===== src/rtl/uart_tx_fifo.sv =====
// uart_tx_fifo: buffered 8N1 UART transmitter, valid/ready byte FIFO feeding a baud-tick serializer
// Ports: clk/rst (async, active-high); din/din_valid/din_ready enqueue handshake (ready = not full);
//        txd serial line, idle high; rts = frame on the line or FIFO non-empty; busy = mid-frame.
module uart_tx_fifo #(
  parameter int CLK_DIV    = 16,
  parameter int FIFO_DEPTH = 4,
  parameter int PTR_W      = 2
) (
  input  logic       clk,
  input  logic       rst,
  input  logic [7:0] din,
  input  logic       din_valid,
  output logic       din_ready,
  output logic       txd,
  output logic       rts,
  output logic       busy
);
  localparam int BW = $clog2(CLK_DIV);
  localparam logic [BW-1:0] BAUD_MAX = BW'(CLK_DIV - 1);
  localparam logic [PTR_W:0] FULL_CNT = (PTR_W + 1)'(FIFO_DEPTH);
  typedef enum logic [1:0] {IDLE, START, DATA, STOP} state_t;
  state_t state_q, state_d;
  logic [BW-1:0] baud_q, baud_d;
  logic [2:0] bit_q, bit_d;
  logic [7:0] shift_q, shift_d;
  logic txd_q, txd_d;
  logic [7:0] mem_q [FIFO_DEPTH];
  logic [PTR_W-1:0] wp_q, rp_q;
  logic [PTR_W:0] cnt_q;
  logic empty, wr, pop, tick;
  assign empty = cnt_q == '0;
  assign din_ready = cnt_q != FULL_CNT;
  assign wr = din_valid && din_ready;
  assign tick = baud_q == BAUD_MAX;
  assign txd = txd_q;
  always_ff @(posedge clk or posedge rst)
    if (rst) begin
      state_q <= IDLE;
      baud_q  <= '0;
      bit_q   <= '0;
      shift_q <= '0;
      txd_q   <= 1'b1;
      wp_q    <= '0;
      rp_q    <= '0;
      cnt_q   <= '0;
    end else begin
      state_q <= state_d;
      baud_q  <= baud_d;
      bit_q   <= bit_d;
      shift_q <= shift_d;
      txd_q   <= txd_d;
      if (wr) wp_q <= wp_q + PTR_W'(1);
      if (pop) rp_q <= rp_q + PTR_W'(1);
      cnt_q <= cnt_q + (PTR_W + 1)'(wr) - (PTR_W + 1)'(pop);
    end
  always_ff @(posedge clk)
    if (wr) mem_q[wp_q] <= din;
  // pop only fires from IDLE or at the end of STOP, and only when non-empty
  always_comb begin
    state_d = state_q;
    baud_d  = (state_q == IDLE) ? '0 : tick ? '0 : baud_q + BW'(1);
    bit_d   = bit_q;
    shift_d = shift_q;
    pop     = 1'b0;
    unique case (state_q)
      IDLE:  if (!empty) begin
        pop = 1'b1;
        state_d = START;
      end
      START: if (tick) begin
        state_d = DATA;
        bit_d = '0;
      end
      DATA:  if (tick) begin
        shift_d = {1'b0, shift_q[7:1]};
        bit_d = bit_q + 3'd1;
        state_d = (bit_q == 3'd7) ? STOP : DATA;
      end
      STOP:  if (tick) begin
        pop = !empty;
        state_d = empty ? IDLE : START;
      end
    endcase
    if (pop) shift_d = mem_q[rp_q];
  end
  // txd is registered from the next state so the start bit appears on the popping edge
  always_comb begin
    txd_d = (state_d == START) ? 1'b0 : (state_d == DATA) ? shift_d[0] : 1'b1;
    busy  = state_q != IDLE;
    rts   = busy | !empty;
  end
endmodule


===== config.mk =====
export PLATFORM = ihp-sg13g2
export DESIGN_NAME = uart_tx_fifo
export DESIGN_NICKNAME = d
export VERILOG_FILES = /design/src/rtl/uart_tx_fifo.sv
export SDC_FILE = /design/constraint.sdc
export NUM_CORES = 1
export LEC_CHECK = 0
export ABC_CLOCK_PERIOD_IN_PS = 2100
export BUFFER_PORTS_ARGS = -buffer_cell sg13g2_buf_2
export CORE_AREA = 20 20 108 111
export CTS_BUF_LIST = sg13g2_buf_4 sg13g2_buf_8 sg13g2_buf_16
export CTS_CLUSTER_SIZE = 8
export DETAILED_ROUTE_END_ITERATION = 12
export DIE_AREA = 0 0 128 131
export PLACE_DENSITY_LB_ADDON = 0.08
export SLEW_MARGIN = 20
export SYNTH_ARGS = -nofsm -noshare
export SYNTH_HDL_FRONTEND = slang
export SYNTH_SLANG_ARGS = --single-unit

===== constraint.sdc =====
create_clock -name clk -period 2.1 [get_ports clk]
set_input_delay 0.42 -clock clk [delete_from_list [all_inputs] [get_ports clk]]
set_output_delay 0.42 -clock clk [all_outputs]
set_load 0.01 [all_outputs]

== Word level (Yosys, flattened, before mapping) ==
Memories as Yosys holds them, arrays and structs flattened.
Cells that the tools add are included.
Operators by class
  bitwise logic cells: 1
  mux-type cells: 22
  equality and inequality tests: 10
  add/subtract/negate cells: 6
  reduce and logical (&&, ||, !) cells: 10
Operator list (number)
  $mux W8: 3
  $mux W1: 8
  $mux W2: 4
  $mux W4: 2
  $pmux W2 S4: 1
  $reduce_bool A2 Y1: 4
  $eq A2 B2 Y1 const B: 3
  $mux W3: 2
  $pmux W3 S2: 1
  $add A2 B1 Y2 const B: 2
  $add A4 B1 Y4 const B: 1
  $eq A2 B1 Y1 const B: 2
  $eq A4 B4 Y1 const B: 1
  $ne A2 B2 Y1 const B: 2
  $add A3 B1 Y3: 1
  $add A3 B1 Y3 const B: 1
  $eq A3 B3 Y1 const B: 1
  $logic_not A3 Y1: 1
  $ne A3 B3 Y1 const B: 1
  $reduce_and A3 Y1: 1
  $sub A3 B1 Y3: 1
  $logic_not A2 Y1: 1
  $pmux W1 S2: 1
  $reduce_and A2 Y1: 1
  other kinds (3): 3
Word-level totals
  bits in writable memories: 32
  output and inout bits: 4
  memories: 1
  logic and storage cells: 59
  register bits: 25
  input bits: 11
Memory list
  mem_q: words 4, width 8, read ports 1, clocked after memory_dff 0, write ports 1, line 27  | logic [7:0] mem_q [FIFO_DEPTH];

== Longest topological paths before layout ==
Gate-level depths: netlist of run 1.
  depth in word-level cells: 7
  depth in mapped cells: 7
  mapped depth without buffers: 6

== Worst setup path after synthesis of run 1 ==
Ideal clock, no wire load.
  path type: register -> register
  from: reg baud_q[0]
  to: reg txd_q (netlist: txd)
  arrival: 1144 ps
  setup slack: 829 ps
  buffers on the path: 0
  cell stages (with the launch flop): 6
  path through: dfrbpq_1 nand4_1 nor3_2 mux2_2 mux2_2 o21ai_1
Between the ends
  longest elaborated chain between the ends: 6
  elaborated cells on any way between the ends: 14
  those cells by class: 3 x eq/ne; 11 x mux
RTL lines
  start: declaration: line 23  | logic [BW-1:0] baud_q, baud_d;
  start signal: assignment: line 48  | baud_q <= baud_d;
  $eq A4 B4 Y1 *: line 34  | assign tick = baud_q == BAUD_MAX;
  $mux W1 / $mux W8 (equally long branches): line 79, 74
  $pmux W1 S2 / $mux W8 (equally long branches): line 65  | unique case (state_q)
  $mux W8 *: line 84  | if (pop) shift_d = mem_q[rp_q];
  via shift_d[0]: line 25  | logic [7:0] shift_q, shift_d;
  $mux W1 * (2 in a row): line 88  | txd_d = (state_d == START) ? 1'b0 : (state_d == DATA) ? shift_d[0] : 1'b1;
  end signal: assignment: line 51  | txd_q <= txd_d;
  end: declaration: line 26  | logic txd_q, txd_d;
Mark *: on every way through the listed nets, which the timed path passes. The rest lies on a longest branch. The select of a mux whose other input is x is not followed.
A chain may end at the register's enable or synchronous reset.

== Worst setup path after layout of run 1 ==
  from: reg baud_q[0]
  to: reg cnt_q[1]
Between the ends
  longest elaborated chain between the ends: 4
RTL lines
  $eq A4 B4 Y1: line 34
  $mux W1: line 79  | STOP: if (tick) begin
  $pmux W1 S2: line 65
  $sub A3 B1 Y3: line 54  | cnt_q <= cnt_q + (PTR_W + 1)'(wr) - (PTR_W + 1)'(pop);
  end signal: assignment: line 54
  end: declaration: line 29  | logic [PTR_W:0] cnt_q;
Every way passes these cells.

==> results of run 1 <==
## area by class of cell
class	instances	area, um^2	share of cell area
inverters	15	81.65	0.01382
multi-input cells	130	1816	0.3074
clock inverters	7	38.10	0.006450
tie cells	32	232.2	0.03931
repair buffers	25	206.8	0.03501
flip-flops and latches	57	2792	0.4727
clock buffers	17	740.3	0.1253
## state kept, by name, indices dropped and copies added, names as in the netlist
signal,flops
baud_q,4
bit_q,3
cnt_q,3
mem_q,32
rp_q,2
shift_q,8
state_q,2
txd,1
wp_q,2
## kinds of logic after synthesis
| group | Yosys count |
|---|---|
| mux | 46 |
| other cells | 1 |
| simple gates | 43 |
| flops | 57 |
| buf+inv | 22 |
| xor+xnor | 13 |
| compound gates | 28 |
## synth_stat cells (2+ instances only)
master,instances
a221oi_1,5
a22oi_1,9
and2_1,2
buf_1,4
buf_2,3
dfrbpq_1,57
inv_1,15
mux2_1,39
mux2_2,2
mux4_1,5
nand2_1,12
nand3_1,2
nor2_1,9
nor2_2,2
nor2b_1,5
nor3_1,3
nor3_2,2
o21ai_1,11
xnor2_1,6
xor2_1,7
## layout by cell type (no fill, tap or decap), drive strengths merged
| cell type | netlist | routed |
|---|---|---|
| or2 | 2 | 2 |
| nor2b | 5 | 5 |
| mux2 | 41 | 41 |
| buf | 7 | 42 |
| nand3b | 1 | 1 |
| a21oi | 2 | 2 |
| tiehi | 1 | 32 |
| o21ai | 11 | 11 |
| a21o | 1 | 1 |
| dfrbpq | 57 | 57 |
| a221oi | 5 | 5 |
| nand2 | 12 | 12 |
| and4 | 1 | 1 |
| mux4 | 5 | 5 |
| xnor2 | 6 | 6 |
| and2 | 2 | 2 |
| xor2 | 7 | 7 |
| nor3 | 5 | 5 |
| inv | 15 | 22 |
| nand4 | 1 | 1 |
| nand3 | 2 | 2 |
| nand2b | 1 | 1 |
| a22oi | 9 | 9 |
| nor2 | 11 | 11 |
## metal layers
| layer | part of all wire | GRT usage | vias up | wire, um |
|---|---|---|---|---|
| Metal1 | - | - | 900 | - |
| Metal2 | 0.55 | 0.1439 | 720 | 3614 |
| Metal3 | 0.42 | 0.08794 | 32 | 2767 |
| Metal4 | 0.027 | 0.001638 | 0 | 176 |
| Metal5 | 0 | 0 | - | 0 |
## worst min-delay path by stage
stage | start | to | slack, ps | cells past startpoint
2_1_floorplan | shift_q[4] | shift_q[3] | 270 | 2
3_3_place_gp | shift_q[4] | shift_q[3] | 280 | 2
3_5_place_dp | shift_q[4] | shift_q[3] | 290 | 2
4_1_cts | din[4] | mem_q[0][4] | 170 | 2
5_1_grt | din[4] | mem_q[0][4] | 150 | 2
6_report | din[2] | mem_q[1][2] | 180 | 2
## metrics by stage
stage                     worst slack (ps)  std cells
final                                615.5        283
after detailed placement             631.2        259
after global routing                 480.8        283
after global placement               640.3        259
after floorplan                      828.9        241
after CTS                            604.5        283
## power by group
part           switching (mW)  internal, mW  total [mW]
registers               0.254          2.19        2.44
logic                   0.345         0.565       0.910
clock network           0.399          1.17        1.57
total                   0.999          3.92        4.92
==> key figures, run 1 <==
Status
  • Status: finished with violations
  • Failing checks: max-fanout violations

Clocking
  • Clock buffer depth: 2
  • H-tree depth: 4
  • Clock sinks: 57
  • Clk root buf: buf_4
  • Post-cts sizing count: 0
  • Clk slew on worst S/H paths: 30 ps
  • CTS tree: done
  • Clock latency reported for the late side of the worst-skew pair: 450 ps
  • Post-CTS setup buffer count: 0
  • Hold_buf cts: 0
  • CTS buffer count: 17

Place
  • RePlAce Congestion: 0.4695
  • Placed instance area: just over 5000 um^2
  • PortBufs: 14
  • HPWL Detailed: between 4000 and 5000 um

Yosys
  • Post-synthesis compound-gate area fraction: 0.06444
  • Avg Inst Size Synth: approximately 23 um^2
  • Mapped Area: about 4800 um^2
  • Synth cell types: 30
  • Register area share after synthesis: 0.5874
  • Synth top area share: 0.5874
  • Post-synthesis mux area share: 0.1973
  • Simple-gate area share of the yosys netlist: 0.08054
  • Ranking of synthesized cells by area: dfrbpq_1 (59%), mux2_1 (15%), mux4_1 (4.0%), xor2_1 (2.1%), o21ai_1 (2.1%)
  • XOR/XNOR Fraction of Synth Area: 0.03970
  • Main flop type after synthesis: dfrbpq_1
  • Mapped Cells: 210
  • Yosys warns: 1
  • Main combinational cell family by area after synthesis: multiplexers
  • Leading area contributor after synthesis: dfrbpq_1
  • Post-synthesis register bit count: 57

Floorplan
  • Initial Utilization: 0.6225
  • Die area: approximately 17000 um^2
  • I/O pin count: 15
  • Die width: between 100 and 150 um
  • Row count: 23
  • Tap cell count: 0
  • Die Ht: approximately 130 um
  • Core ar.: about 7600 um^2

Timing
  • Total Neg Setup Slack: 0 ps
  • Final Cycle Share: 0.7069
  • Hold Vio Cnt, Final: 0
  • Hold Slack: ~180 ps
  • Final setup fails: 0
  • Final Skew: 3.712 ps
  • RSZ-0062 raised after global routing: no
  • Min Tclk post-route: between 1000 and 1500 ps
  • F_max: roughly 670 MHz
  • Worst Tran Pin Value: 425.6 ps
  • Count of pins over their slew limit: 0
  • Relative slew slack: 0.8302
  • Max-fanout violation count: 1

Critical path
  • Stages on the worst setup path: 7
  • Maximum fanout along the worst path: 6
  • Crit path kind: reg2reg
  • Cell chain of the critical path: nand4_1 -> buf_1 -> a221oi_1 -> buf_1 -> nor2b_1 -> mux2_1 -> xor2_1
  • Worst setup path end: cnt_q[1]
  • Family with the most delay on the worst path: buffers and inverters
  • Reg-to-reg endpoint: cnt_q[1]
  • Worst Setup End Kind: flip-flop
  • CP Launch Point: baud_q[0]
  • Reg2Reg Depth: 7
  • Critical Path Source Type: flip-flop
  • CP required: between 2000 and 2500 ps
  • FF-to-FF setup slack: roughly 620 ps
  • Crit-path most repeated cell: buf_1
  • Max incr delay on CP: roughly 340 ps
  • Crit path arrival time: ~1800 ps
  • CP bufs+invs: 2
  • Crit path max-delay cell type: a221oi_1
  • FF-to-FF Start: baud_q[0]

Route
  • Antenna viol nets, final: 0
  • Vias per cell: ~6
  • DR vias: 1652
  • Drc violations: 0
  • Total wire length: between 6000 and 7000 um
  • DRT iter0 DRCs: between 90 and 100
  • Drt pass-1 iters: 4
  • WL/cell: 23.18 um

Power and ir drop
  • Pwr dens: 832.8 nW/um^2
  • Leak: around 160 nW
  • Worst vdd ir: around 7.3 mV
  • Pwr Total: 4.920 mW

Global routing
  • Total gr overflow: 0
  • First-pass GRT wire length: ~10000 um
  • Vias in the first global route: between 1500 and 2000
  • Gr usage total: 0.05690
  • Largest net degree at the start of global routing: 17
  • Initial antenna violation count: 0

Final layout
  • Antenna cell count: 0
  • Design area: between 5000 and 6000 um^2
  • Filler cells: 280
  • Layout area overhead: 24.27%
  • Share of post-route cells with drive strength above 1: 0.1378
  • Final core occ: 0.7736
  • Layout net count: ~290

Job
  • Max-Cap Viols: 0

Hold path
  • Class of the worst hold path: in2reg
No activity file was read; power rests on OpenSTA's default activity.
==> run 2, diff against run 1 <==
Settings changed: ABC_CLOCK_PERIOD_IN_PS 2100 to 1400, CORE_AREA 20 20 108 111 to 20 20 111 114, DIE_AREA 0 0 128 131 to 0 0 131 134.
Clock period 2.1 ns to 1.4 ns, I/O delays scaled along.
==> key figures, run 2 (synthesis results as in run 1) <==
Critical path
  • Crit path kind: reg2out
  • Critical Path Source Type: flip-flop
  • Crit path max-delay cell type: dfrbpq_1
  • Max incr delay on CP: 230 ps
  • Crit-path most repeated cell: buf_2
  • Worst Setup End Kind: output port
  • Reg2Reg Depth: 7
  • Crit path arrival time: roughly 1000 ps
  • Cell chain of the critical path: nor2_2 -> buf_2 -> nand2_1 -> buf_2
  • CP required: 1120 ps
  • Maximum fanout along the worst path: 6

Timing
  • Hold Vio Cnt, Final: 0
  • Final Cycle Share: 0.9446
  • Final setup fails: 0
  • Min Tclk post-route: approximately 1300 ps
  • RSZ-0062 raised after global routing: no
  • Count of pins over their slew limit: 0
  • F_max: ~760 MHz
  • Total Neg Setup Slack: 0 ps
  • Final Skew: between 3 and 4 ps
  • Max-fanout violation count: 1
  • Worst Tran Pin Value: between 500 and 600 ps
  • Relative slew slack: 0.7921

Hold path
  • Min-Delay Path Depth: 2
  • Class of the worst hold path: in2reg

Global routing
  • Initial antenna violation count: 0
  • First-pass GRT wire length: approximately 11000 um
  • Vias in the first global route: around 1800
  • Gr usage total: 0.05941
  • Total gr overflow: 0
  • Largest net degree at the start of global routing: 17

Power and ir drop
  • Clk pwr share: 0.318
  • Leak: approximately 190 nW
  • Comb power frac: 0.193
  • Pwr dens: 1246 nW/um^2
  • Int Pwr: around 5.9 mW
  • Net load switching power: 1.546 mW
  • Sw Ratio: 0.2074
  • Sequential Power Share: 0.489
  • Worst vdd ir: approximately 15 mV

Floorplan
  • Tap cell count: 0
  • Die width: approximately 130 um
  • Core ar.: roughly 8200 um^2
  • Initial Utilization: 0.5776
  • Row count: 24
  • I/O pin count: 15
  • Die Ht: 134 um
  • Die area: around 18000 um^2

Status
  • Failing checks: max-fanout violations
  • Status: finished with violations

Final layout
  • Final core occ: 0.7271
  • Filler cells: approximately 340
  • Share of post-route cells with drive strength above 1: 0.1690
  • Layout net count: between 200 and 300
  • Commonest non-fill, non-tap cell in the layout: dfrbpq_1
  • Regs by FF count: mem_q: 32 flops, shift_q: 8 flops, baud_q: 4 flops
  • Commonest non-fill, non-tap cells in the layout: dfrbpq_1 (56), mux2_1 (39), tiehi (32), inv_1 (22), buf_2 (21)
  • Layout area overhead: 25.88%
  • Fin cells: between 200 and 300
  • Largest register FFs: 32
  • Top reg by flops: mem_q
  • Antenna cell count: 0

Place
  • Inst Count DP: 265
  • RePlAce Congestion: ~0.47
  • HPWL Detailed: around 4800 um
  • PortBufs: 14

Clocking
  • CTS buffer count: 17
  • Clock buffer depth: 2
  • Clk root buf: buf_4
  • Clock latency reported for the late side of the worst-skew pair: around 450 ps
  • Clock sinks: 57
  • Clk slew on worst S/H paths: 30 ps
  • H-tree depth: 4
  • CTS tree: done

Route
  • Drc violations: 0
  • Drt pass-1 iters: 4
  • Antenna viol nets, final: 0
  • WL/cell: between 20 and 25 um
  • DRT iter0 DRCs: 95
  • Total wire length: about 7000 um
  • Vias per cell: ~5.8
  • DR vias: between 1500 and 2000

Job
  • Max-Cap Viols: 0
-- run 2: area by class of cell --
type                       count  area [um^2]  share of cell area
multi-input combinational    130         1827              0.3053
clock inverter                 7        38.10            0.006367
sequential                    57         2794              0.4670
inverter                      15        81.65             0.01364
timing repair buffer          32        270.3             0.04518
clock buffer                  17        740.3              0.1237
tie                           32        232.2             0.03881
-- run 2: power by group through the flow --
stage          registers, mW  clock network [mW]  logic [mW]
2_1_floorplan           3.52                   0        1.19
3_3_place_gp            3.65                   0        1.40
3_5_place_dp            3.66                   0        1.43
4_1_cts                 3.65                2.40        1.45
5_1_grt                 3.72                2.47        1.57
6_report                3.65                2.37        1.44
-- run 2: worst paths after layout --
check                            from          end  slack (ps)
setup / recovery           state_q[1]          rts          80
hold / removal                 din[0]  mem_q[2][0]          40
setup reg to reg            baud_q[0]   shift_q[5]         150
hold reg to reg            shift_q[6]   shift_q[6]         300
max in group asynchronous         rst   shift_q[2]         890
min in group asynchronous         rst     cnt_q[2]         190
-- run 2: timing repair --
action | in CTS | in global routing
gates resized for setup | 0 | 5
hold buffers | 0 | 0
setup endpoints to repair | 0 | 10
setup buffers | 0 | 1
-- run 2: worst max-delay path, delay by kind of cell (launching register included) --
family / cells / cell delay [ps]
and+or+nand+nor: 2 / 160
buffers and inverters: 2 / 200
DFF: 1 / 230
-- run 2: per-stage QoR --
step                hold slack, ps  setup slack [ps]  power [mW]  instance area, um^2
global placement             288.8             95.47       5.049                 5182
detailed placement           292.8             75.60       5.088                 5182
finish                       43.41             77.53       7.457                 5984
floorplan                    271.3             128.9       4.719                 4979
global route                 15.20             1.093       7.760                 5984
CTS                          29.49             11.13       7.488                 5960
-- run 2: per-layer routing --
metal,wire (um),global-route usage,vias to the layer above
Metal5,0,0,-
Metal4,92,0,0
Metal3,2817,0.08588,24
Metal2,4034,0.1629,759
Metal1,-,-,912
==> run 3, diff against run 2 <==
--- a/config.mk
+++ b/config.mk
@@ -14,3 +14,4 @@
 export DIE_AREA = 0 0 131 134
-export PLACE_DENSITY_LB_ADDON = 0.08
+export GPL_TIMING_DRIVEN = 0
+export PLACE_DENSITY = 0.92
 export SLEW_MARGIN = 20
--- a/constraint.sdc
+++ b/constraint.sdc
@@ -3,2 +3,2 @@
 set_output_delay 0.28 -clock clk [all_outputs]
-set_load 0.01 [all_outputs]
+set_load 0.02 [all_outputs]
==> key figures, run 3 (synthesis results as in run 1) <==
Critical path
  • Crit path arrival time: 1670 ps
  • Crit path kind: reg2reg
  • Critical Path Source Type: flip-flop
  • Worst Setup End Kind: flip-flop
  • CP required: between 1500 and 2000 ps
  • Maximum fanout along the worst path: 8

Final layout
  • Layout area overhead: 28.09%
  • Register area: approximately 2800 um^2
  • Commonest non-fill, non-tap cell in the layout: dfrbpq_1
  • Commonest non-fill, non-tap cells in the layout: dfrbpq_1 (52), mux2_1 (39), tiehi (32), inv_1 (22), buf_1 (21)
  • Share of post-route cells with drive strength above 1: 0.1739
  • Antenna cell count: 0
  • Top reg by flops: mem_q
  • Filler cells: around 310
  • Layout net count: 305
  • Largest register FFs: 32
  • Multi-input logic area: around 1800 um^2
  • Regs by FF count: mem_q: 32 flops, shift_q: 8 flops, baud_q: 4 flops

Clocking
  • CTS tree: done
  • Clock sinks: 57
  • Hold_buf cts: 0
  • Clock buffer depth: 2
  • Clk root buf: buf_4
  • Clock latency reported for the late side of the worst-skew pair: between 400 and 500 ps
  • Clk slew on worst S/H paths: approximately 30 ps
  • H-tree depth: 4
  • CTS buffer count: 17

Route
  • Vias per cell: between 6 and 7
  • Drc violations: 0
  • Total wire length: slightly above 8000 um
  • Antenna viol nets, final: 0
  • DR vias: about 1800
  • WL/cell: around 27 um
  • Drt pass-1 iters: 4
  • DRT iter0 DRCs: ~130

Global routing
  • Initial antenna violation count: 0
  • Largest net degree at the start of global routing: 17
  • Vias in the first global route: between 1500 and 2000
  • First-pass GRT wire length: 12290 um
  • Total gr overflow: 0
  • Gr usage total: 0.06540

Timing
  • Final Cycle Share: 0.9626
  • Hold Vio Cnt, Final: 0
  • Max-fanout violation count: 1
  • Final worst setup slack: 52.38 ps
  • Final Skew: 6.751 ps
  • Count of pins over their slew limit: 0
  • Worst Tran Pin Value: 323.8 ps
  • Final setup fails: 0
  • Relative slew slack: 0.8709
  • Min Tclk post-route: 1348 ps
  • F_max: 742.0 MHz

Floorplan
  • Row count: 24
  • Die area: between 15000 and 20000 um^2
  • I/O pin count: 15
  • Die Ht: between 100 and 150 um
  • Die width: around 130 um
  • Core ar.: around 8200 um^2
  • Initial Utilization: 0.5776
  • Tap cell count: 0

Hold path
  • Class of the worst hold path: in2reg

Status
  • Status: finished with violations
  • Failing checks: max-fanout violations

Power and ir drop
  • Pwr dens: around 1300 nW/um^2
  • Worst vdd ir: slightly above 8 mV
  • Comb power frac: 0.207
  • Net load switching power: ~1.7 mW
  • Pwr Total: 7.616 mW
  • Clk pwr share: 0.314
  • Sw Ratio: 0.2180
  • Int Pwr: approximately 6.0 mW
  • Sequential Power Share: 0.480
  • Leak: around 190 nW

Place
  • Dpl ws: -200.5 ps
  • PortBufs: 14
  • RePlAce Congestion: 0.4734
  • HPWL Detailed: around 5200 um

Job
  • Max-Cap Viols: 0
-- run 3: cell count changes in the layout (fill, tap and decap cells not counted) --
cell	previous run	this run
buf_1	11	21
buf_2	21	17
dfrbpq_1	56	52
dfrbpq_2	1	5
buf_8	0	2
buf_4	1	2
-- run 3: stage by stage --
| step | area, um^2 | TNS, ps | utilization | cells | hold WS [ps] |
|---|---|---|---|---|---|
| floorplan | 4979 | 0 | - | 241 | 271.3 |
| global route | 6089 | -36.14 | 0.7399 | 299 | 10.84 |
| detailed placement | 5164 | -947.8 | 0.6274 | 263 | 290.6 |
| finish | 6089 | 0 | 0.7399 | 299 | 40.71 |
| global placement | 5106 | -118.5 | 0.6204 | 255 | 285.4 |
| CTS | 5960 | 0 | 0.7242 | 289 | 26.49 |
-- run 3: what timing repair did --
action / 4_1_cts / 5_1_grt
pin swaps: 1 / 4
resized for setup: 2 / 10
setup endpoints to repair: 12 / 19
setup buffers: 2 / 10
hold endpoints to repair: 0 / 0
-- run 3: power by group through the flow --
stage          registers [mW]  clock network (mW)  logic, mW
2_1_floorplan            3.52                   0       1.21
3_3_place_gp             3.61                   0       1.39
3_5_place_dp             3.64                   0       1.47
4_1_cts                  3.63                2.40       1.50
5_1_grt                  3.72                2.49       1.70
6_report                 3.65                2.39       1.57
-- run 3: final timing paths --
| check | startpoint | endpoint | slack, ps | depth (start not counted) |
|---|---|---|---|---|
| hold / removal | din[1] | mem_q[0][1] | 40 | 2 |
| max in group asynchronous | rst | state_q[0] | 860 | 4 |
| setup reg to reg | baud_q[3] | txd | 50 | 8 |
| setup / recovery | baud_q[3] | txd | 50 | 8 |
| hold reg to reg | baud_q[0] | baud_q[0] | 290 | 1 |
| min in group asynchronous | rst | wp_q[1] | 240 | 3 |
-- run 3: layer usage --
metal	vias up	GRT usage	wire length (um)
Metal3	56	0.08788	3052
Metal2	854	0.1854	4770
Metal1	937	-	-
Metal5	-	0	0
Metal4	0	0.003021	323
-- run 3: critical path, stage by stage, from the launching register on --
cell and delay [ps]:
dfrbpq_2 200, nand4_1 140, buf_1 100, a221oi_1 130, buf_2 140, buf_2 110
buf_4 120, mux2_2 190, o21ai_1 80
-- run 3: layout make-up --
cell class	count	area share
inverters	15	0.01341
tie cells	32	0.03814
multi-input cells	130	0.3001
clock inverters	7	0.006257
plain buffers	7	0.009237
flip-flops and latches	57	0.4601
clock buffers	17	0.1216
repair buffers	34	0.05125
